This design was run with a modified .lib file in place of the original IHP SG13G2 PDK's. Gate delays, capacitances and power were changed (see the excerpt below), so these are not the results of the original IHP SG13G2. The PDK's .lef, .gds and wire RC files are unchanged.

===== config.mk =====
export PLATFORM = ihp-sg13g2
export DESIGN_NAME = logic_unit_arbiter
export DESIGN_NICKNAME = d
export VERILOG_FILES = /design/src/rtl/logic_unit_arbiter.sv
export SDC_FILE = /design/constraint.sdc
export NUM_CORES = 1
export LEC_CHECK = 0
export BUFFER_PORTS_ARGS = -buffer_cell sg13g2_buf_2
export CAP_MARGIN = 20
export CORE_MARGIN = 20
export CORE_UTILIZATION = 48
export DETAILED_ROUTE_END_ITERATION = 10
export LIB_FILES = /design/modified/sg13g2_stdcell_typ_1p20V_25C.lib
export PLACE_DENSITY = 0.86
export SLEW_MARGIN = 20
export SYNTH_ARGS = -nofsm -noshare
export SYNTH_HDL_FRONTEND = slang
export SYNTH_SLANG_ARGS = --single-unit

===== constraint.sdc =====
create_clock -name clk -period 0.84 [get_ports clk]
set_input_delay 0 -clock clk [delete_from_list [all_inputs] [get_ports clk]]
set_output_delay 0 -clock clk [all_outputs]
set_load 0.005 [all_outputs]

===== src/rtl/logic_unit_arbiter.sv =====
// Round-robin arbiter sharing one registered 16-bit AND/OR/XOR/NAND unit among N_REQ requesters.
// Optional feature: define LU_ARB_ZERO_FLAG_EN to add the registered rsp_zero output.
module logic_unit_arbiter #(
    parameter int N_REQ = 4,
    parameter int WIDTH = 16,
    localparam int IDW = $clog2(N_REQ)
) (
    input  logic                   clk,
    input  logic                   rst,
    input  logic [N_REQ-1:0]       req_valid,
    output logic [N_REQ-1:0]       req_ready,
    input  logic [N_REQ*WIDTH-1:0] req_a,
    input  logic [N_REQ*WIDTH-1:0] req_b,
    input  logic [N_REQ*2-1:0]     req_op,
    output logic                   rsp_valid,
    input  logic                   rsp_ready,
    output logic [WIDTH-1:0]       rsp_data,
    output logic [IDW-1:0]         rsp_id
`ifdef LU_ARB_ZERO_FLAG_EN
    ,
    output logic                   rsp_zero
`endif
);

    typedef enum logic [1:0] {
        IDLE = 2'd0,
        EXEC = 2'd1,
        RESP = 2'd2
    } state_t;

    typedef enum logic [1:0] {
        OP_AND  = 2'b00,
        OP_OR   = 2'b01,
        OP_XOR  = 2'b10,
        OP_NAND = 2'b11
    } op_t;

    state_t           state, state_next;
    logic [IDW-1:0]   last_grant;
    logic [IDW-1:0]   grant_idx;
    logic [IDW-1:0]   cand;
    logic             grant_found;
    logic             accept;

    logic [WIDTH-1:0] lat_a, lat_b;
    op_t              lat_op;
    logic [IDW-1:0]   lat_g;
    logic [WIDTH-1:0] result;

    // Scan last_grant+1, +2, ... so the most recently served requester comes last.
    // NOTE: every variable written here gets a default first, so no latch is inferred.
    always_comb begin
        grant_found = 1'b0;
        grant_idx   = '0;
        cand        = '0;
        for (int i = 1; i <= N_REQ; i++) begin
            cand = IDW'((int'(last_grant) + i) % N_REQ);
            if (!grant_found && req_valid[cand]) begin
                grant_found = 1'b1;
                grant_idx   = cand;
            end
        end
    end

    // Grants are only offered in IDLE and are masked during the reset cycle.
    assign accept = (state == IDLE) && grant_found && !rst;

    always_comb begin
        req_ready = '0;
        if (accept) begin
            req_ready[grant_idx] = 1'b1;
        end
    end

    always_comb begin
        state_next = state;
        case (state)
            IDLE:    if (grant_found) state_next = EXEC;
            EXEC:    state_next = RESP;
            RESP:    if (rsp_ready) state_next = IDLE;
            default: state_next = IDLE;
        endcase
    end

    always_comb begin
        result = '0;
        case (lat_op)
            OP_AND:  result = lat_a & lat_b;
            OP_OR:   result = lat_a | lat_b;
            OP_XOR:  result = lat_a ^ lat_b;
            OP_NAND: result = ~(lat_a & lat_b);
            default: result = '0;
        endcase
    end

    // NOTE: sequential state uses non-blocking assignments so every register samples pre-edge values.
    always_ff @(posedge clk) begin
        if (rst) begin
            state <= IDLE;
        end else begin
            state <= state_next;
        end
    end

    always_ff @(posedge clk) begin
        if (rst) begin
            rsp_valid  <= 1'b0;
            rsp_data   <= '0;
            rsp_id     <= '0;
            last_grant <= IDW'(N_REQ - 1);
        end else begin
            case (state)
                EXEC: begin
                    rsp_valid <= 1'b1;
                    rsp_data  <= result;
                    rsp_id    <= lat_g;
                end
                RESP: begin
                    // Priority advances only once the consumer has taken the result.
                    if (rsp_ready) begin
                        rsp_valid  <= 1'b0;
                        last_grant <= lat_g;
                    end
                end
                default: ;
            endcase
        end
    end

`ifdef LU_ARB_ZERO_FLAG_EN
    always_ff @(posedge clk) begin
        if (rst) begin
            rsp_zero <= 1'b0;
        end else if (state == EXEC) begin
            rsp_zero <= (result == '0);
        end
    end
`endif

    // NOTE: the operand latches carry no reset; they are always rewritten on acceptance before use.
    always_ff @(posedge clk) begin
        if (accept) begin
            lat_a  <= req_a[grant_idx*WIDTH +: WIDTH];
            lat_b  <= req_b[grant_idx*WIDTH +: WIDTH];
            lat_op <= op_t'(req_op[grant_idx*2 +: 2]);
            lat_g  <= grant_idx;
        end
    end

endmodule


===== ihp-sg13g2_excerpts/config.mk =====
# Excerpt of ihp-sg13g2/config.mk
# The design's config.mk overrides what is set with ?=.
export DONT_USE_CELLS += \
sg13g2_lgcp_1 \
sg13g2_sighold \
sg13g2_slgcp_1 \
sg13g2_dfrbp_2
export CORE_MARGIN ?= 17.5
export PLACE_DENSITY ?= 0.65
export MIN_ROUTING_LAYER    ?= Metal2
export MAX_ROUTING_LAYER    ?= Metal5

===== ihp-sg13g2_excerpts/tech.lef =====
# Excerpt of ihp-sg13g2/lef/sg13g2_tech.lef
LAYER Metal2
  TYPE ROUTING ;
  DIRECTION VERTICAL ;
  PITCH 0.48 ;
  WIDTH 0.20 ;
END Metal2
LAYER Metal3
  TYPE ROUTING ;
  DIRECTION HORIZONTAL ;
  PITCH 0.42 ;
  WIDTH 0.20 ;
END Metal3
LAYER Metal4
  TYPE ROUTING ;
  DIRECTION VERTICAL ;
  PITCH 0.48 ;
  WIDTH 0.20 ;
END Metal4
LAYER Metal5
  TYPE ROUTING ;
  DIRECTION HORIZONTAL ;
  PITCH 0.42 ;
  WIDTH 0.20 ;
END Metal5
# Excerpt of ihp-sg13g2/lef/sg13g2_stdcell.lef
SITE CoreSite
  CLASS CORE ;
  SIZE 0.48 BY 3.78 ;
END CoreSite

===== ihp-sg13g2_excerpts/setRC.tcl =====
# Excerpt of ihp-sg13g2/setRC.tcl
# Resistance in kohm and capacitance in pF, per um of wire. Final timing uses extracted values instead.
set_layer_rc -layer Metal2 -resistance 2.53519E-03 -capacitance 1.69121E-04
set_layer_rc -layer Metal3 -resistance 1.54329E-03 -capacitance 1.82832E-04
set_layer_rc -layer Metal4 -resistance 6.31424E-04 -capacitance 1.66454E-04
set_layer_rc -layer Metal5 -resistance 6.84051E-04 -capacitance 8.57431E-05
set_wire_rc -signal -resistance 2.07259E-03 -capacitance 1.73072E-04
set_wire_rc -clock -resistance 2.48603E-03 -capacitance 1.44812E-04

===== ihp-sg13g2_excerpts/modified/cells.lib =====
/* Modified .lib (not the original IHP SG13G2 values) */
/* An excerpt, not the whole library; the values are the modified ones that the flow read. Cells:
   for some kinds of gate, the type with the most instances after synthesis of run 1. It also covers
   part of the worst setup path after layout of run 1. Delay tables are given for some arcs of that
   path, cut to the rows and columns near its slews and loads. Of an arc's conditions, only those
   that set its delay on the path are kept. The other tables are samples, cut to their first index
   points. Everything else is left out. */
/* /design/modified/sg13g2_stdcell_typ_1p20V_25C.lib (modified) */
library (sg13g2_stdcell_typ_1p20V_25C) {
  delay_model : table_lookup;
  capacitive_load_unit (1,pf);
  leakage_power_unit : "1pW";
  time_unit : "1ns";
  voltage_unit : "1V";
  nom_voltage : 1.2;
  power_lut_template (POWER_7x7ds1) {
    variable_1 : input_transition_time;
    variable_2 : total_output_net_capacitance;
  }
  lu_table_template (TIMING_DELAY_7x7ds1) {
    variable_1 : input_net_transition;
    variable_2 : total_output_net_capacitance;
  }
  power_lut_template (passive_POWER_7x1ds1) {
    variable_1 : input_transition_time;
  }
  cell (sg13g2_a21o_1) {
    area : 12.7008;
    pin (X) {
      direction : "output";
      function : "((A1*A2)+B1)";
      max_capacitance : 0.3;
      timing () {
        related_pin : "A1";
        timing_sense : positive_unate;
        timing_type : combinational;
        when : "!B1";
        cell_fall (TIMING_DELAY_7x7ds1) {
          index_1 ("0.0186, 0.0966, 0.174");
          index_2 ("0.001, 0.0234, 0.039");
          values ( \
            "0.0690235, 0.116753, 0.143534", \
            "0.0914355, 0.139673, 0.166586", \
            "0.106502, 0.156061, 0.183179" \
          );
        }
      }
    }
    pin (A1) {
      direction : "input";
      capacitance : 0.00252735;
    }
    pin (A2) {
      direction : "input";
      capacitance : 0.00261083;
    }
    pin (B1) {
      direction : "input";
      capacitance : 0.00244742;
    }
  }
  cell (sg13g2_a21oi_1) {
    area : 9.072;
    cell_leakage_power : 82.4234;
    pin (Y) {
      direction : "output";
      function : "!((A1*A2)+B1)";
      max_capacitance : 0.3;
    }
    pin (A1) {
      direction : "input";
      capacitance : 0.00280295;
    }
    pin (A2) {
      direction : "input";
      capacitance : 0.00283603;
    }
    pin (B1) {
      direction : "input";
      capacitance : 0.00267681;
    }
  }
  cell (sg13g2_a22oi_1) {
    area : 10.8486;
    pin (Y) {
      direction : "output";
      function : "!((A1*A2)+(B1*B2))";
      max_capacitance : 0.3;
      timing () {
        related_pin : "B2";
        timing_sense : negative_unate;
        timing_type : combinational;
        when : "(A1 * !A2)";
        cell_rise (TIMING_DELAY_7x7ds1) {
          index_1 ("0.0186, 0.0966, 0.174");
          index_2 ("0.001, 0.0234");
          values ( \
            "0.0366576, 0.135969", \
            "0.0575387, 0.16249", \
            "0.0708001, 0.187777" \
          );
        }
      }
    }
    pin (A1) {
      direction : "input";
      capacitance : 0.00288636;
    }
    pin (A2) {
      direction : "input";
      capacitance : 0.00287899;
    }
    pin (B1) {
      direction : "input";
      capacitance : 0.00282522;
    }
    pin (B2) {
      direction : "input";
      capacitance : 0.00280431;
    }
  }
  cell (sg13g2_and2_1) {
    area : 9.072;
    cell_leakage_power : 86.6943;
    pin (X) {
      direction : "output";
      function : "(A*B)";
      max_capacitance : 0.3;
      timing () {
        related_pin : "A";
        timing_sense : positive_unate;
        timing_type : combinational;
        cell_rise (TIMING_DELAY_7x7ds1) {
          index_1 ("0.0186, 0.0966, 0.174");
          index_2 ("0.001, 0.0234");
          values ( \
            "0.0503861, 0.102662", \
            "0.0748503, 0.127866", \
            "0.0909044, 0.144548" \
          );
        }
      }
    }
    pin (A) {
      direction : "input";
      capacitance : 0.00246628;
    }
    pin (B) {
      direction : "input";
      capacitance : 0.00246004;
    }
  }
  cell (sg13g2_buf_4) {
    area : 14.5152;
    pin (X) {
      direction : "output";
      function : "A";
      max_capacitance : 1.2;
      timing () {
        related_pin : "A";
        timing_sense : positive_unate;
        timing_type : combinational;
        cell_rise (TIMING_DELAY_7x7ds1) {
          index_1 ("0.0966, 0.174");
          index_2 ("0.001, 0.0936");
          values ( \
            "0.0731653, 0.12308", \
            "0.0923449, 0.143867" \
          );
        }
      }
    }
    pin (A) {
      direction : "input";
      capacitance : 0.00348002;
    }
  }
  cell (sg13g2_buf_8) {
    area : 23.5872;
    cell_leakage_power : 471.029;
    pin (X) {
      direction : "output";
      function : "A";
      max_capacitance : 2.4;
      timing () {
        related_pin : "A";
        timing_sense : positive_unate;
        timing_type : combinational;
        cell_rise (TIMING_DELAY_7x7ds1) {
          index_1 ("0.0186, 0.0966");
          index_2 ("0.001, 0.1872");
          values ( \
            "0.0363158, 0.0836622", \
            "0.060891, 0.109002" \
          );
        }
      }
    }
    pin (A) {
      direction : "input";
      capacitance : 0.00805183;
    }
  }
  cell (sg13g2_dfrbpq_1) {
    area : 48.9888;
    cell_leakage_power : 250.153;
    pin (Q) {
      direction : "output";
      function : "IQ";
      max_capacitance : 0.3;
    }
    pin (CLK) {
      direction : "input";
      capacitance : 0.00299125;
      internal_power () {
        rise_power (passive_POWER_7x1ds1) {
          index_1 ("0.0186, 0.0966");
          values ( \
            "0.0104945, 0.0101275" \
          );
        }
      }
    }
    pin (D) {
      direction : "input";
      capacitance : 0.00153319;
    }
    pin (RESET_B) {
      direction : "input";
      capacitance : 0.00549359;
    }
    ff (IQ,IQN) {
      clear : "RESET_B'";
      clocked_on : "CLK";
      next_state : "D";
    }
  }
  cell (sg13g2_dfrbpq_2) {
    area : 50.8032;
    pin (Q) {
      direction : "output";
      function : "IQ";
      max_capacitance : 0.6;
      timing () {
        related_pin : "CLK";
        timing_sense : non_unate;
        timing_type : rising_edge;
        cell_fall (TIMING_DELAY_7x7ds1) {
          index_1 ("0.0186, 0.0966");
          index_2 ("0.001, 0.0468");
          values ( \
            "0.161792, 0.222294", \
            "0.198242, 0.258674" \
          );
        }
      }
    }
    pin (CLK) {
      direction : "input";
      capacitance : 0.00300138;
    }
    pin (D) {
      direction : "input";
      capacitance : 0.00153714;
    }
    pin (RESET_B) {
      direction : "input";
      capacitance : 0.00554118;
    }
    ff (IQ,IQN) {
      clear : "RESET_B'";
      clocked_on : "CLK";
      next_state : "D";
    }
  }
  cell (sg13g2_inv_1) {
    area : 5.4432;
    cell_leakage_power : 29.6115;
    pin (Y) {
      direction : "output";
      function : "!(A)";
      max_capacitance : 0.3;
      timing () {
        related_pin : "A";
        timing_sense : negative_unate;
        timing_type : combinational;
        cell_rise (TIMING_DELAY_7x7ds1) {
          index_1 ("0.0186, 0.0966");
          index_2 ("0.001, 0.0234");
          values ( \
            "0.0180969, 0.0747093", \
            "0.0350534, 0.112094" \
          );
        }
      }
    }
    pin (A) {
      direction : "input";
      capacitance : 0.0026954;
    }
  }
  cell (sg13g2_mux2_1) {
    area : 18.144;
    cell_leakage_power : 100.999;
    pin (X) {
      direction : "output";
      function : "(!S*A0)+(S*A1)";
      max_capacitance : 0.3;
      timing () {
        related_pin : "S";
        timing_sense : negative_unate;
        timing_type : combinational;
        when : "(A0 * !A1)";
        cell_fall (TIMING_DELAY_7x7ds1) {
          index_1 ("0.0186, 0.0966, 0.174");
          index_2 ("0.001, 0.0234");
          values ( \
            "0.106727, 0.157607", \
            "0.132434, 0.183258", \
            "0.148815, 0.199548" \
          );
        }
      }
      internal_power () {
        related_pin : "S";
        rise_power (POWER_7x7ds1) {
          index_1 ("0.0186, 0.0966");
          index_2 ("0.001, 0.0234, 0.039");
          values ( \
            "0.0100752, 0.0104977, 0.0105282", \
            "0.00997383, 0.0103749, 0.0104397" \
          );
        }
      }
    }
    pin (A0) {
      direction : "input";
      capacitance : 0.00308641;
    }
    pin (A1) {
      direction : "input";
      capacitance : 0.00320192;
    }
    pin (S) {
      direction : "input";
      capacitance : 0.00560584;
    }
  }
  cell (sg13g2_nand2b_1) {
    area : 9.072;
    pin (Y) {
      direction : "output";
      function : "!(!A_N*B)";
      max_capacitance : 0.3;
      timing () {
        related_pin : "A_N";
        timing_sense : positive_unate;
        timing_type : combinational;
        cell_fall (TIMING_DELAY_7x7ds1) {
          index_1 ("0.0186, 0.0966");
          index_2 ("0.001, 0.0234");
          values ( \
            "0.0532528, 0.134883", \
            "0.0806294, 0.162764" \
          );
        }
      }
    }
    pin (A_N) {
      direction : "input";
      capacitance : 0.0024664;
    }
    pin (B) {
      direction : "input";
      capacitance : 0.00332791;
    }
  }
  cell (sg13g2_nand3_1) {
    area : 9.072;
    cell_leakage_power : 73.2352;
    pin (Y) {
      direction : "output";
      function : "!(A*B*C)";
      max_capacitance : 0.3;
    }
    pin (A) {
      direction : "input";
      capacitance : 0.00316775;
    }
    pin (B) {
      direction : "input";
      capacitance : 0.00331044;
    }
    pin (C) {
      direction : "input";
      capacitance : 0.00327709;
    }
  }
  cell (sg13g2_nor2_1) {
    area : 7.2576;
    cell_leakage_power : 71.3142;
    pin (Y) {
      direction : "output";
      function : "!(A+B)";
      max_capacitance : 0.3;
      timing () {
        related_pin : "A";
        timing_sense : negative_unate;
        timing_type : combinational;
        cell_rise (TIMING_DELAY_7x7ds1) {
          index_1 ("0.0186, 0.0966, 0.174");
          index_2 ("0.001, 0.0234, 0.039");
          values ( \
            "0.0268467, 0.110667, 0.168125", \
            "0.0419908, 0.130586, 0.188237", \
            "0.0502195, 0.147965, 0.206353" \
          );
        }
      }
    }
    pin (A) {
      direction : "input";
      capacitance : 0.00294946;
    }
    pin (B) {
      direction : "input";
      capacitance : 0.00283149;
    }
  }
  cell (sg13g2_o21ai_1) {
    area : 9.072;
    cell_leakage_power : 93.7136;
    pin (Y) {
      direction : "output";
      function : "!((A1+A2)*B1)";
      max_capacitance : 0.3;
      timing () {
        related_pin : "A1";
        timing_sense : negative_unate;
        timing_type : combinational;
        cell_rise (TIMING_DELAY_7x7ds1) {
          index_1 ("0.0186, 0.0966, 0.174");
          index_2 ("0.001, 0.0234, 0.039");
          values ( \
            "0.0534732, 0.178902, 0.264787", \
            "0.0762786, 0.204826, 0.290938", \
            "0.0911072, 0.227012, 0.313439" \
          );
        }
      }
      internal_power () {
        related_pin : "B1";
        rise_power (POWER_7x7ds1) {
          index_1 ("0.0186, 0.0966, 0.174");
          index_2 ("0.001, 0.0234");
          values ( \
            "0.00153626, 0.00200214", \
            "0.00139714, 0.00178803", \
            "0.00153165, 0.00165681" \
          );
        }
      }
    }
    pin (A1) {
      direction : "input";
      capacitance : 0.0028321;
    }
    pin (A2) {
      direction : "input";
      capacitance : 0.0028061;
    }
    pin (B1) {
      direction : "input";
      capacitance : 0.00269609;
    }
  }
  cell (sg13g2_or2_1) {
    area : 9.072;
    cell_leakage_power : 64.3412;
    pin (X) {
      direction : "output";
      function : "(A+B)";
      max_capacitance : 0.3;
      timing () {
        related_pin : "A";
        timing_sense : positive_unate;
        timing_type : combinational;
        cell_rise (TIMING_DELAY_7x7ds1) {
          index_1 ("0.0186, 0.0966, 0.174");
          index_2 ("0.001, 0.0234");
          values ( \
            "0.038893, 0.0844153", \
            "0.064536, 0.110419", \
            "0.0810729, 0.127556" \
          );
        }
      }
    }
    pin (A) {
      direction : "input";
      capacitance : 0.00281437;
    }
    pin (B) {
      direction : "input";
      capacitance : 0.00261872;
    }
  }
  cell (sg13g2_tiehi) {
    area : 7.2576;
    cell_leakage_power : 28.4524;
    pin (L_HI) {
      direction : "output";
      function : "1";
    }
  }
}

(results with the modified .lib)
== Use of the excerpt's cells after synthesis of run 1 ==
Cells by type
  dfrbpq_1: count 59, area of all instances 2890.3 um^2
  o21ai_1: count 58, area of all instances 526.2 um^2
  nand3_1: count 53, area of all instances 480.8 um^2
  inv_1: count 41, area of all instances 223.2 um^2
  a21oi_1: count 40, area of all instances 362.9 um^2
  a22oi_1: count 34, area of all instances 368.9 um^2
  mux2_1: count 28, area of all instances 508.0 um^2
  buf_8: count 21, area of all instances 495.3 um^2
  nor2_1: count 19, area of all instances 137.9 um^2
  buf_4: count 8, area of all instances 116.1 um^2
  nand2b_1: count 6, area of all instances 54.4 um^2
  a21o_1: count 3, area of all instances 38.1 um^2
  and2_1: count 3, area of all instances 27.2 um^2
  or2_1: count 2, area of all instances 18.1 um^2
  tiehi: count 1, area of all instances 7.3 um^2
  other types (14): count 146, area of all instances 1685.6 um^2
  all cells: count 522, area of all instances 7940.3 um^2

== Cell delays on the worst setup path of the routed design of run 1 ==
With extracted wires. A load is pins plus wire; the timer also models wire resistance, so a delay can differ from the table's value at that load.
Launch
  path type: reg-to-reg
  clock arrival at the launching flip-flop: 0.1985 ns
Arcs
  dfrbpq_2: timing arc CLK to Q, transitions rise to fall, wire delay to the input 0.0000 ns, input transition 0.0199 ns, load capacitance 0.0170 pF, cell delay 0.1834 ns
  nand2b_1: timing arc A_N to Y, transitions fall to fall, wire delay to the input 0.0002 ns, input transition 0.0378 ns, load capacitance 0.0083 pF, cell delay 0.0867 ns
  a21o_1: timing arc A1 to X, transitions fall to fall, wire delay to the input 0.0001 ns, input transition 0.0520 ns, load capacitance 0.0057 pF, cell delay 0.0887 ns
  a221oi_1: timing arc B1 to Y, transitions fall to rise, wire delay to the input 0.0000 ns, input transition 0.0258 ns, load capacitance 0.0123 pF, cell delay 0.1492 ns
  buf_4: timing arc A to X, transitions rise to rise, wire delay to the input 0.0001 ns, input transition 0.1595 ns, load capacitance 0.0568 pF, cell delay 0.1190 ns
  buf_8: timing arc A to X, transitions rise to rise, wire delay to the input 0.0013 ns, input transition 0.0486 ns, load capacitance 0.0300 pF, cell delay 0.0530 ns
  buf_8: timing arc A to X, transitions rise to rise, wire delay to the input 0.0007 ns, input transition 0.0188 ns, load capacitance 0.0069 pF, cell delay 0.0379 ns
  mux2_1: timing arc S to X, transitions rise to fall, wire delay to the input 0.0000 ns, input transition 0.0111 ns, load capacitance 0.0081 pF, cell delay 0.1204 ns
  a22oi_1: timing arc B2 to Y, transitions fall to rise, wire delay to the input 0.0001 ns, input transition 0.0373 ns, load capacitance 0.0061 pF, cell delay 0.0645 ns
End of the path
  arrival time: 1.1040 ns
  data required time: 0.9112 ns
  path slack: -0.1928 ns

(results with the modified .lib)
==> results of run 1 <==
==> registers in the layout, summed over array words and instances (netlist names) <==
name / count
lat_op: 2
lat_a: 16
rsp_id: 2
lat_b: 16
state: 2
rsp_data: 16
last_grant: 2
lat_g: 2
rsp_valid: 1
==> repair_timing <==
item	CTS	global route
setup endpoints to repair	39	47
setup buffers	20	12
gates resized for setup	40	28
hold buffers	66	8
endpoints found under the hold margin	32	6
pin swaps	31	10
==> Yosys cell counts, types with 2 or more instances <==
library cell	instances	area share, %
nand3_1	53	6.1
buf_1	12	1.1
nand3b_1	2	0.32
nand2_1	45	4.1
a22oi_1	34	4.6
nor3_1	3	0.34
nor2_1	19	1.7
o21ai_1	58	6.6
a221oi_1	35	6.4
buf_16	4	2.3
and2_1	3	0.34
dfrbpq_1	59	36
buf_2	11	1.3
or2_1	2	0.23
nor2b_1	7	0.80
nand4_1	16	2.2
a21o_1	3	0.48
mux2_1	28	6.4
mux2_2	7	1.8
inv_1	41	2.8
buf_8	21	6.2
a21oi_1	40	4.6
buf_4	8	1.5
nand2b_1	6	0.69
==> stage by stage <==
step           total power, mW  area (sq um)  std cells  TNS [ns]  hold slack, ns
3_5_place_dp              6.77          9920        783     -2.64           0.155
6_report                  9.55         12400        916     -5.72         0.00152
4_1_cts                   9.20         11900        900     -2.26        0.000218
5_1_grt                   9.93         12400        916     -6.65        -0.00270
3_3_place_gp              6.62          9920        783     -1.92           0.153
2_1_floorplan             5.98          8360        580     -1.67          0.0874
==> worst max path at each step <==
stage | slack [ns] | cells after the start | end | start
after floorplan | -0.06 | 8 | lat_a[0] | last_grant[1]
after CTS | -0.08 | 7 | lat_a[9] | last_grant[0]
final | -0.19 | 8 | lat_b[7] | last_grant[1]
after global placement | -0.12 | 7 | lat_a[9] | last_grant[0]
after detailed placement | -0.14 | 7 | lat_a[9] | last_grant[0]
after global routing | -0.22 | 7 | lat_b[8] | last_grant[1]
==> cell usage in the layout, fill, tap and decap left out, types with 40 or more instances in the layout <==
cell           count
buf_2            189
o21ai_1           58
buf_8             48
dfrbpq_1          57
nand3_1           53
buf_1             57
nand2_1           42
tiehi             59
a21oi_1           40
dlygate4sd3_1     74
==> cells by family after synthesis <==
family / count (synthesis)
compound gates: 170
simple gates: 160
buf+inv: 97
flops: 59
mux: 35
other cells: 1
==> worst max-delay path, stage by stage, from the launching register on <==
cell      delay [ns]
dfrbpq_2        0.18
nand2b_1        0.09
a21o_1          0.09
a221oi_1        0.15
buf_4           0.12
buf_8           0.05
buf_8           0.04
mux2_1          0.12
a22oi_1         0.06
==> layer usage <==
layer   GRT usage, %  vias to the layer above
Metal5             0                        -
Metal4          1.90                        8
Metal3          17.9                      507
Metal2          33.3                     2759
Metal1             -                     2666
==> cell type report <==
| class | instances | area, sq um | share of cell area (%) |
|---|---|---|---|
| Multi-Input combinational cell | 365 | 3900 | 31.5 |
| Inverter | 41 | 229 | 1.85 |
| Clock buffer | 32 | 537 | 4.35 |
| Sequential cell | 59 | 2890 | 23.4 |
| Tie cell | 59 | 428 | 3.46 |
| Timing Repair Buffer | 360 | 4370 | 35.4 |
==> where the power goes <==
| part | internal (mW) | switching (mW) |
|---|---|---|
| registers | 4.30 | 0.423 |
| logic | 1.22 | 1.40 |
| clock network | 1.27 | 0.942 |
| total | 6.78 | 2.77 |
==> flow_summary.rst, run 1 <==
.. list-table::
   :header-rows: 1

   * - Metric
     - Value
   * - Tap cell instance count
     - 0
   * - Drc violations
     - 0
   * - Number of buffer cells added on primary ports
     - 165
   * - Critical Path Source Type
     - flip-flop
   * - Number of synthesized register bits
     - 59
   * - Placeable Area
     - about 16000 sq um
   * - Number of violations of the max-capacitance limit
     - 0
   * - Routed Metal3 length
     - between 10000 and 15000 um
   * - RePlAce Congestion
     - 0.627
   * - Transition time at the pin with the least slew margin
     - 0.209 ns
   * - Post-layout minimum cycle time
     - 1.03 ns
   * - Global-route wire length before repair
     - 39900 um
   * - Antenna Diode Count
     - 0
   * - Synthesis Warnings
     - 1
   * - Number of buffers created by CTS
     - 17
   * - Setup slack of the worst register-to-register path
     - -0.19 ns
   * - Pins over their slew limit
     - 0
   * - Clock transition at path regs
     - 0.02 ns
   * - Violations in the final reports
     - max-fanout violations, negative setup slack
   * - Top-Level Pins
     - approximately 170
   * - Latest clock arrival within the worst-skew pair
     - around 0.2 ns
   * - Die height
     - between 150 and 200 um
   * - Die footprint
     - 28400 sq um
   * - Cell depth of the worst min-delay path
     - 3
   * - Post-Syn Area per Cell
     - 15.2 sq um
   * - H-Tree Level Count
     - 4
   * - Initial standard-cell utilization of the core
     - 49.7%
   * - TritonCTS sink count
     - 59
   * - Cell chosen for the clock root
     - buf_4
   * - Top sig layer
     - Metal5
   * - Ratio of total power to cell area
     - 773 nW/um^2
   * - Number of cells on the worst reg-to-reg path
     - 8
   * - Proportion of synthesized area in mux cells
     - 8.16%
   * - CTS Buffer Depth
     - 2
   * - Core Util, Final
     - 77.3%
   * - Compound-Gate Fraction of Synth Area
     - 22.7%
   * - Share of post-route cells with drive strength above 1
     - 31.3%
   * - Initial antenna violation count
     - 0
   * - Global-route total usage across every layer
     - 12.7%
   * - Total routed wire length on the Metal2 layer
     - 14000 um
   * - Pins over their fanout limit
     - 1
   * - Worst vdd ir
     - 8.53 mV
   * - Static leakage
     - 206 nW
   * - Distinct cells, synth
     - 29
   * - Fillers
     - 617
   * - Overflow left after global routing
     - 0
   * - Sequential-to-total area share from yosys stat
     - a little over a third
   * - Prevailing post-synth register cell
     - dfrbpq_1
   * - Post-DP HPWL
     - a little under 20000 um
   * - Total wire length
     - 29300 um
   * - Crit path required time
     - about 0.91 ns
   * - Final setup slack of the worst path
     - -0.193 ns
   * - Number of search-and-repair iterations in the first detailed-routing pass
     - 5
   * - Critical path type
     - reg2reg
   * - Number of endpoints with negative hold slack in the final report
     - 0
   * - Startpoint of the worst hold path
     - req_b[43]
   * - Nature of the critical path endpoint
     - flip-flop
   * - Largest family of logic cells by synthesized area
     - compound AO/OA/AOI/OAI gates
   * - Fmax achieved
     - 968 MHz
   * - Terminus of the critical flop-to-flop path
     - lat_b[7]
   * - Pre-CTS worst setup slack
     - -0.145 ns
   * - Tightest Hold Check Type
     - in2reg
   * - Synth Instances
     - roughly 520
   * - Antenna violation net count after detailed routing
     - 0
   * - Detail-routed via count per cell
     - 6.48
   * - Startpoint of the most critical register-to-register path
     - last_grant[1]
   * - Setup violators final
     - 38
   * - Data arrival time of the critical path
     - 1.10 ns
   * - Number of rows in the core area
     - 33
   * - RSZ-0062 raised after global routing
     - true
   * - Area overhead of the layout relative to synthesis
     - 55.6%
   * - Count of vias placed by the detailed router
     - 5940
   * - Xor-xnor portion of the synthesized cell area
     - 0%
   * - Count of routing violations after the opening detailed-route iteration
     - 572
   * - Synthesized area
     - between 7000 and 8000 sq um
   * - X dimension of the die
     - 169 um
   * - Average wire per standard cell
     - 32.0 um
   * - Max Fanout on Critical Path
     - 6
   * - Wire length on Metal4
     - 3700 um
   * - Largest net degree at the start of global routing
     - 17
   * - Tightest slew margin relative to the limit
     - between 90% and 100%
   * - Final period utilization
     - 123%
   * - Post-synthesis simple-gate area fraction
     - 17.5%
   * - Worst Skew
     - 0.00495 ns
   * - Status
     - finished with violations
   * - TritonCTS clock tree
     - built
   * - Final #Nets
     - 1046
   * - Vias in the first global route
     - 5453
   * - Hold EP
     - lat_b[11]
(Power assumes the default switching activity.)
==> inputs of run 2 (changes only) <==
--- a/config.mk
+++ b/config.mk
@@ -7,11 +7,12 @@
 export LEC_CHECK = 0
 export BUFFER_PORTS_ARGS = -buffer_cell sg13g2_buf_2
 export CAP_MARGIN = 20
+export CORE_ASPECT_RATIO = 0.6
 export CORE_MARGIN = 20
-export CORE_UTILIZATION = 48
+export CORE_UTILIZATION = 57
 export DETAILED_ROUTE_END_ITERATION = 10
 export LIB_FILES = /design/modified/sg13g2_stdcell_typ_1p20V_25C.lib
-export PLACE_DENSITY = 0.86
+export PLACE_DENSITY = 0.95
 export SLEW_MARGIN = 20
 export SYNTH_ARGS = -nofsm -noshare
 export SYNTH_HDL_FRONTEND = slang
==> constraint.sdc (replaced) <==
create_clock -name clk -period 1.2 [get_ports clk]
set_input_delay 0 -clock clk [delete_from_list [all_inputs] [get_ports clk]]
set_output_delay 0 -clock clk [all_outputs]
set_load 0.005 [all_outputs]
(results with the modified .lib)
==> run 2 against run 1 <==
  * The flow finishes with violations (max-fanout violations)
  * Register-to-register slack better by 0.23 ns
  * Critical path depth stayed put
  * Hold slack better by 0.012 ns
  * Final cell count is 14% lower
  * Combinational power decreased by 45%
  * Clock-buffer cell count is 10 lower
  * Wire length is 19% lower
  * Sequential power decreased by 30%
  * Clock power is 4% higher
==> flow_summary.rst, run 2 (synthesized netlist as in run 1, its figures left out) <==
.. list-table::
   :header-rows: 1

   * - Metric
     - Value
   * - Setup violators final
     - 0
   * - Status
     - finished with violations
   * - TritonCTS sink count
     - 59
   * - Final period utilization
     - 97.1%
   * - Detail-routed via count per cell
     - 6.39
   * - X dimension of the die
     - just under 200 um
   * - Number of buffer cells added on primary ports
     - around 170
   * - Initial standard-cell utilization of the core
     - 60.0%
   * - Routed Metal3 length
     - 11200 um
   * - Critical path type
     - reg2reg
   * - Highest-count cells in the layout ignoring fill and taps
     - 174 x buf_2, 62 x buf_1, 59 x dfrbpq_1, 59 x tiehi, 58 x o21ai_1
   * - Fmax achieved
     - 858 MHz
   * - Leading cell type in the layout, fill and taps excluded
     - buf_2
   * - Number of search-and-repair iterations in the first detailed-routing pass
     - 5
   * - Violations in the final reports
     - max-fanout violations
   * - Pins over their fanout limit
     - 1
   * - Latest clock arrival within the worst-skew pair
     - 0.18 ns
   * - Global-route wire length before repair
     - 35000 um
   * - Number of endpoints with negative hold slack in the final report
     - 0
   * - Ratio of total power to cell area
     - about 680 nW/um^2
   * - Pins over their slew limit
     - 0
   * - Data arrival time of the critical path
     - 1.22 ns
   * - Worst vdd ir
     - between 10 and 15 mV
   * - Post-Place Cells
     - 760
   * - Static leakage
     - 155 nW
   * - Overflow left after global routing
     - 0
   * - Placeable Area
     - around 13000 sq um
   * - Share of post-route cells with drive strength above 1
     - approximately a quarter
   * - Core Util, Final
     - 78.5%
   * - Drc violations
     - 0
   * - Post-layout minimum cycle time
     - 1.16 ns
   * - Final #Nets
     - 931
   * - Count of routing violations after the opening detailed-route iteration
     - ~490
   * - Area of placed instances
     - roughly 9400 sq um
   * - Initial antenna violation count
     - 0
   * - Critical Path Source Type
     - flip-flop
   * - Area overhead of the layout relative to synthesis
     - 30.7%
   * - Max Fanout on Critical Path
     - 8
   * - Count of vias placed by the detailed router
     - 5057
   * - Largest net degree at the start of global routing
     - 17
   * - RePlAce Congestion
     - 0.629
   * - Wire length on Metal4
     - ~1500 um
   * - H-Tree Level Count
     - 4
   * - Average wire per standard cell
     - 30.0 um
   * - Number of standard cells in the layout, taps in and fillers out
     - 791
   * - Tap cell instance count
     - 0
   * - Crit path required time
     - 1.26 ns
   * - Nature of the critical path endpoint
     - flip-flop
   * - Post-route standard cell area excluding fillers
     - 10400 sq um
   * - Worst Skew
     - 0.0123 ns
   * - Setup TNS Final
     - 0 ns
   * - Number of violations of the max-capacitance limit
     - 0
   * - TritonCTS clock tree
     - built
   * - Number of buffers created by CTS
     - 17
   * - CTS Buffer Depth
     - 2
   * - Antenna violation net count after detailed routing
     - 0
   * - Top-Level Pins
     - 166
   * - Clock transition at path regs
     - approximately 0.020 ns
   * - Global-route total usage across every layer
     - 12.3%
   * - Top sig layer
     - Metal5
   * - Transition time at the pin with the least slew margin
     - 0.365 ns
   * - Tightest Hold Check Type
     - in2reg
   * - Die height
     - 131 um
   * - Vias in the first global route
     - 4943
   * - Total routed wire length on the Metal2 layer
     - 10900 um
   * - Post-DP HPWL
     - 19300 um
   * - Setup Fix Bufs, Post-CTS
     - 0
   * - Registers with the most flip-flops
     - lat_a (16), lat_b (16), rsp_data (16)
   * - Antenna Diode Count
     - 0
   * - Number of rows in the core area
     - 23
   * - Cell chosen for the clock root
     - buf_8
   * - Die footprint
     - 25300 sq um
   * - Tightest slew margin relative to the limit
     - a little under nine tenths
   * - Total wire length
     - 23700 um
[run 2: cell types whose count changed in the layout (fill, tap and decap cells not counted), moves of 5 or more]
cell / change
buf_1: +5
buf_4: -16
buf_8: -47
buf_16: +13
buf_2: -15
dlygate4sd3_1: -65
[run 2: report_power, final]
group / internal (mW) / total, mW / switching, mW
Combinational: 0.588 / 1.43 / 0.846
Clock: 1.53 / 2.30 / 0.771
Sequential: 3.01 / 3.29 / 0.282
Total: 5.12 / 7.02 / 1.90
[run 2: critical path: stages, from the launching register on]
cell           delay (ns)
dfrbpq_1             0.17
buf_1                0.10
nand2_1              0.07
nor2b_1              0.05
o21ai_1              0.13
buf_1                0.14
a221oi_1             0.08
dlygate4sd3_1        0.26
a22oi_1              0.05
[run 2: routing by layer]
| layer | up-vias | track usage, % |
|---|---|---|
| Metal4 | 20 | 0.194 |
| Metal3 | 309 | 21.3 |
| Metal2 | 2305 | 28.4 |
| Metal5 | - | 0 |
| Metal1 | 2423 | - |
[run 2: worst paths after layout]
check,cells after the start,endpoint,start,slack (ns)
min,3,lat_b[3],req_b[35],0.01
max,8,lat_b[8],last_grant[0],0.04
min reg2reg,2,rsp_data[14],rsp_data[14],0.27
max reg2reg,8,lat_b[8],last_grant[0],0.04
[run 2: through the flow]
stage                     power, mW  hold WS (ns)  setup WS [ns]
final                          7.02        0.0132         0.0351
after global routing           7.26     -0.000322        -0.0120
after CTS                      6.98      0.000858         0.0974
after detailed placement       4.64         0.118          0.114
after global placement         4.53         0.115          0.192
after floorplan                4.19        0.0874          0.292
[run 2: cell type report]
class / instances / area, sq um
Multi-Input combinational cell: 365 / 3840
Fill cell: 513 / 2850
Tie cell: 59 / 428
Clock buffer: 22 / 822
Timing Repair Buffer: 245 / 2180
Inverter: 41 / 223
Sequential cell: 59 / 2890
[run 2: timing repair]
action / 4_1_cts / 5_1_grt
endpoints found under the hold margin: 7 / 1
hold buffers: 7 / 2
endpoints found under the setup margin: 0 / 3
gates resized for setup: 0 / 1
==> inputs of run 3 (changes only) <==
--- a/config.mk
+++ b/config.mk
@@ -12,7 +12,7 @@
 export CORE_UTILIZATION = 57
 export DETAILED_ROUTE_END_ITERATION = 10
 export LIB_FILES = /design/modified/sg13g2_stdcell_typ_1p20V_25C.lib
-export PLACE_DENSITY = 0.95
+export PLACE_DENSITY = 0.88
 export SLEW_MARGIN = 20
 export SYNTH_ARGS = -nofsm -noshare
 export SYNTH_HDL_FRONTEND = slang
(results with the modified .lib)
==> run 3 against run 2 <==
  * Total power up 0.75%
  * The flow still finishes with violations (max-fanout violations)
  * Hold slack worse by 0.0069 ns
  * Critical path type unchanged
  * Combinational power up 3%
==> flow_summary.rst, run 3 (synthesized netlist as in run 1, its figures left out) <==
.. list-table::
   :header-rows: 1

   * - Metric
     - Value
   * - Transition time at the pin with the least slew margin
     - around 0.23 ns
   * - Part of the power in combinational logic
     - 20.9%
   * - Die footprint
     - 25300 sq um
   * - Cell chosen for the clock root
     - buf_8
   * - Nature of the critical path endpoint
     - flip-flop
   * - Top-Level Pins
     - 166
   * - Final period utilization
     - 95.5%
   * - Startpoint of the most critical register-to-register path
     - last_grant[0]
   * - CTS Buffer Depth
     - 2
   * - Share of post-route cells with drive strength above 1
     - 26.1%
   * - Count of vias placed by the detailed router
     - 5111
   * - TritonCTS sink count
     - between 50 and 60
   * - Number of endpoints with negative hold slack in the final report
     - 0
   * - Int Pwr
     - 5.14 mW
   * - Area overhead of the layout relative to synthesis
     - 33.2%
   * - Status
     - finished with violations
   * - Post-Route Hold Slack
     - approximately 0.0063 ns
   * - Static leakage
     - 152 nW
   * - Clock transition at path regs
     - 0.02 ns
   * - Critical Path Source Type
     - flip-flop
   * - Setup violators final
     - 0
   * - Detail-routed via count per cell
     - approximately 6.3
   * - Global-route total usage across every layer
     - between 10% and 20%
   * - Placeable Area
     - roughly 13000 sq um
   * - Largest net degree at the start of global routing
     - 17
   * - Switching Power
     - ~1.9 mW
   * - Die height
     - between 100 and 150 um
   * - Ratio of total power to cell area
     - 669 nW/um^2
   * - Overflow left after global routing
     - 0
   * - Tightest slew margin relative to the limit
     - roughly nine tenths
   * - Antenna Diode Count
     - 0
   * - Core Util, Final
     - 80.0%
   * - Latest clock arrival within the worst-skew pair
     - 0.18 ns
   * - Final #Nets
     - 947
   * - Share of total power in the clock network
     - 32.4%
   * - Average wire per standard cell
     - 30.5 um
   * - Pins over their slew limit
     - 0
   * - Number of violations of the max-capacitance limit
     - 0
   * - Worst vdd ir
     - 13.5 mV
   * - Initial standard-cell utilization of the core
     - 60.0%
   * - Tap cell instance count
     - 0
   * - RSZ-0062 raised after global routing
     - false
   * - X dimension of the die
     - 192 um
   * - Violations in the final reports
     - max-fanout violations
   * - Antenna violation net count after detailed routing
     - 0
   * - Tightest Hold Check Type
     - in2reg
   * - Number of cells on the worst reg-to-reg path
     - 7
   * - Highest-count cells in the layout ignoring fill and taps
     - 176 x buf_2, 67 x buf_1, 59 x dfrbpq_1, 59 x tiehi, 58 x o21ai_1
   * - H-Tree Level Count
     - 4
   * - Worst Skew
     - around 0.0083 ns
   * - Startpoint of the worst hold path
     - req_op[1]
   * - Crit path required time
     - 1.25 ns
   * - Cell depth of the worst min-delay path
     - 3
   * - Post-layout minimum cycle time
     - 1.15 ns
   * - Number of buffer cells added on primary ports
     - 165
   * - TritonCTS clock tree
     - built
   * - Number of buffers created by CTS
     - 17
   * - Fmax achieved
     - 872 MHz
   * - Pins over their fanout limit
     - 1
   * - Fillers
     - 491
   * - Post-DP HPWL
     - 19600 um
   * - Critical path type
     - reg2reg
   * - Count of routing violations after the opening detailed-route iteration
     - 498
   * - Global-route wire length before repair
     - 35400 um
   * - Vias in the first global route
     - roughly 5000
   * - Terminus of the critical flop-to-flop path
     - lat_b[13]
   * - RePlAce Congestion
     - between 0.6 and 0.7
   * - Proportion of total power due to net switching
     - a little over a quarter
   * - Total wire length
     - 24600 um
   * - Number of search-and-repair iterations in the first detailed-routing pass
     - 5
   * - Registers with the most flip-flops
     - lat_a (16), lat_b (16), rsp_data (16)
   * - Drc violations
     - 0
   * - Setup TNS Final
     - 0 ns
   * - Hold EP
     - lat_op[1]
   * - Number of rows in the core area
     - 23
   * - Sequential group share of total power
     - 46.7%
   * - Max Fanout on Critical Path
     - 8
   * - Leading cell type in the layout, fill and taps excluded
     - buf_2
   * - Data arrival time of the critical path
     - 1.20 ns
   * - Setup slack of the worst register-to-register path
     - between 0.05 and 0.06 ns
   * - Initial antenna violation count
     - 0
run 3: routing by layer:
layer   global-route usage, %  routed length (um)  vias up
Metal5                      0                  42        -
Metal4                   1.13                2020        9
Metal3                   22.1               11900      322
Metal2                   27.7               10600     2326
Metal1                      -                   -     2454
run 3: worst max-delay path: stages, from the launching register on:
cell	delay [ns]
dfrbpq_1	0.20
buf_1	0.09
nand2b_1	0.08
o21ai_1	0.17
buf_2	0.12
a221oi_1	0.07
dlygate4sd3_1	0.25
a22oi_1	0.05
run 3: final cells by class:
| cell class | instances | area (sq um) | area share [%] |
|---|---|---|---|
| flip-flops and latches | 59 | 2890 | 27.3 |
| tie cells | 59 | 428 | 4.05 |
| multi-input cells | 365 | 3840 | 36.3 |
| inverters | 41 | 223 | 2.11 |
| repair buffers | 261 | 2370 | 22.4 |
| clock buffers | 22 | 822 | 7.77 |
run 3: power by group through the flow:
stage          combinational (mW)  sequential (mW)  clock [mW]
4_1_cts                      1.42             3.28        2.31
5_1_grt                      1.61             3.32        2.39
3_5_place_dp                 1.38             3.28           0
6_report                     1.48             3.30        2.29
3_3_place_gp                 1.30             3.26           0
2_1_floorplan                1.02             3.17           0
run 3: how the worst max path moves through the flow:
stage	slack (ns)	to	cells after the start	startpoint
finish	0.05	lat_b[13]	7	last_grant[0]
global placement	0.20	lat_a[14]	8	last_grant[0]
global route	0.001	lat_b[13]	7	last_grant[0]
CTS	0.01	req_ready[2]	10	last_grant[1]
detailed placement	0.12	lat_op[0]	8	last_grant[1]
floorplan	0.29	lat_a[0]	8	last_grant[1]
run 3: timing repair:
item / 4_1_cts / 5_1_grt
gates resized for setup: 0 / 3
endpoints found under the hold margin: 8 / 2
endpoints found under the setup margin: 0 / 3
hold buffers: 12 / 3
setup buffers: 0 / 2
run 3: per-stage QoR:
stage	cells	cell area (sq um)	setup slack [ns]	total power, mW
after floorplan	580	8360	0.292	4.19
after global placement	767	9480	0.198	4.56
after detailed placement	768	9490	0.122	4.66
after CTS	802	10500	0.0147	7.01
after global routing	807	10600	0.00115	7.31
final	807	10600	0.0539	7.08
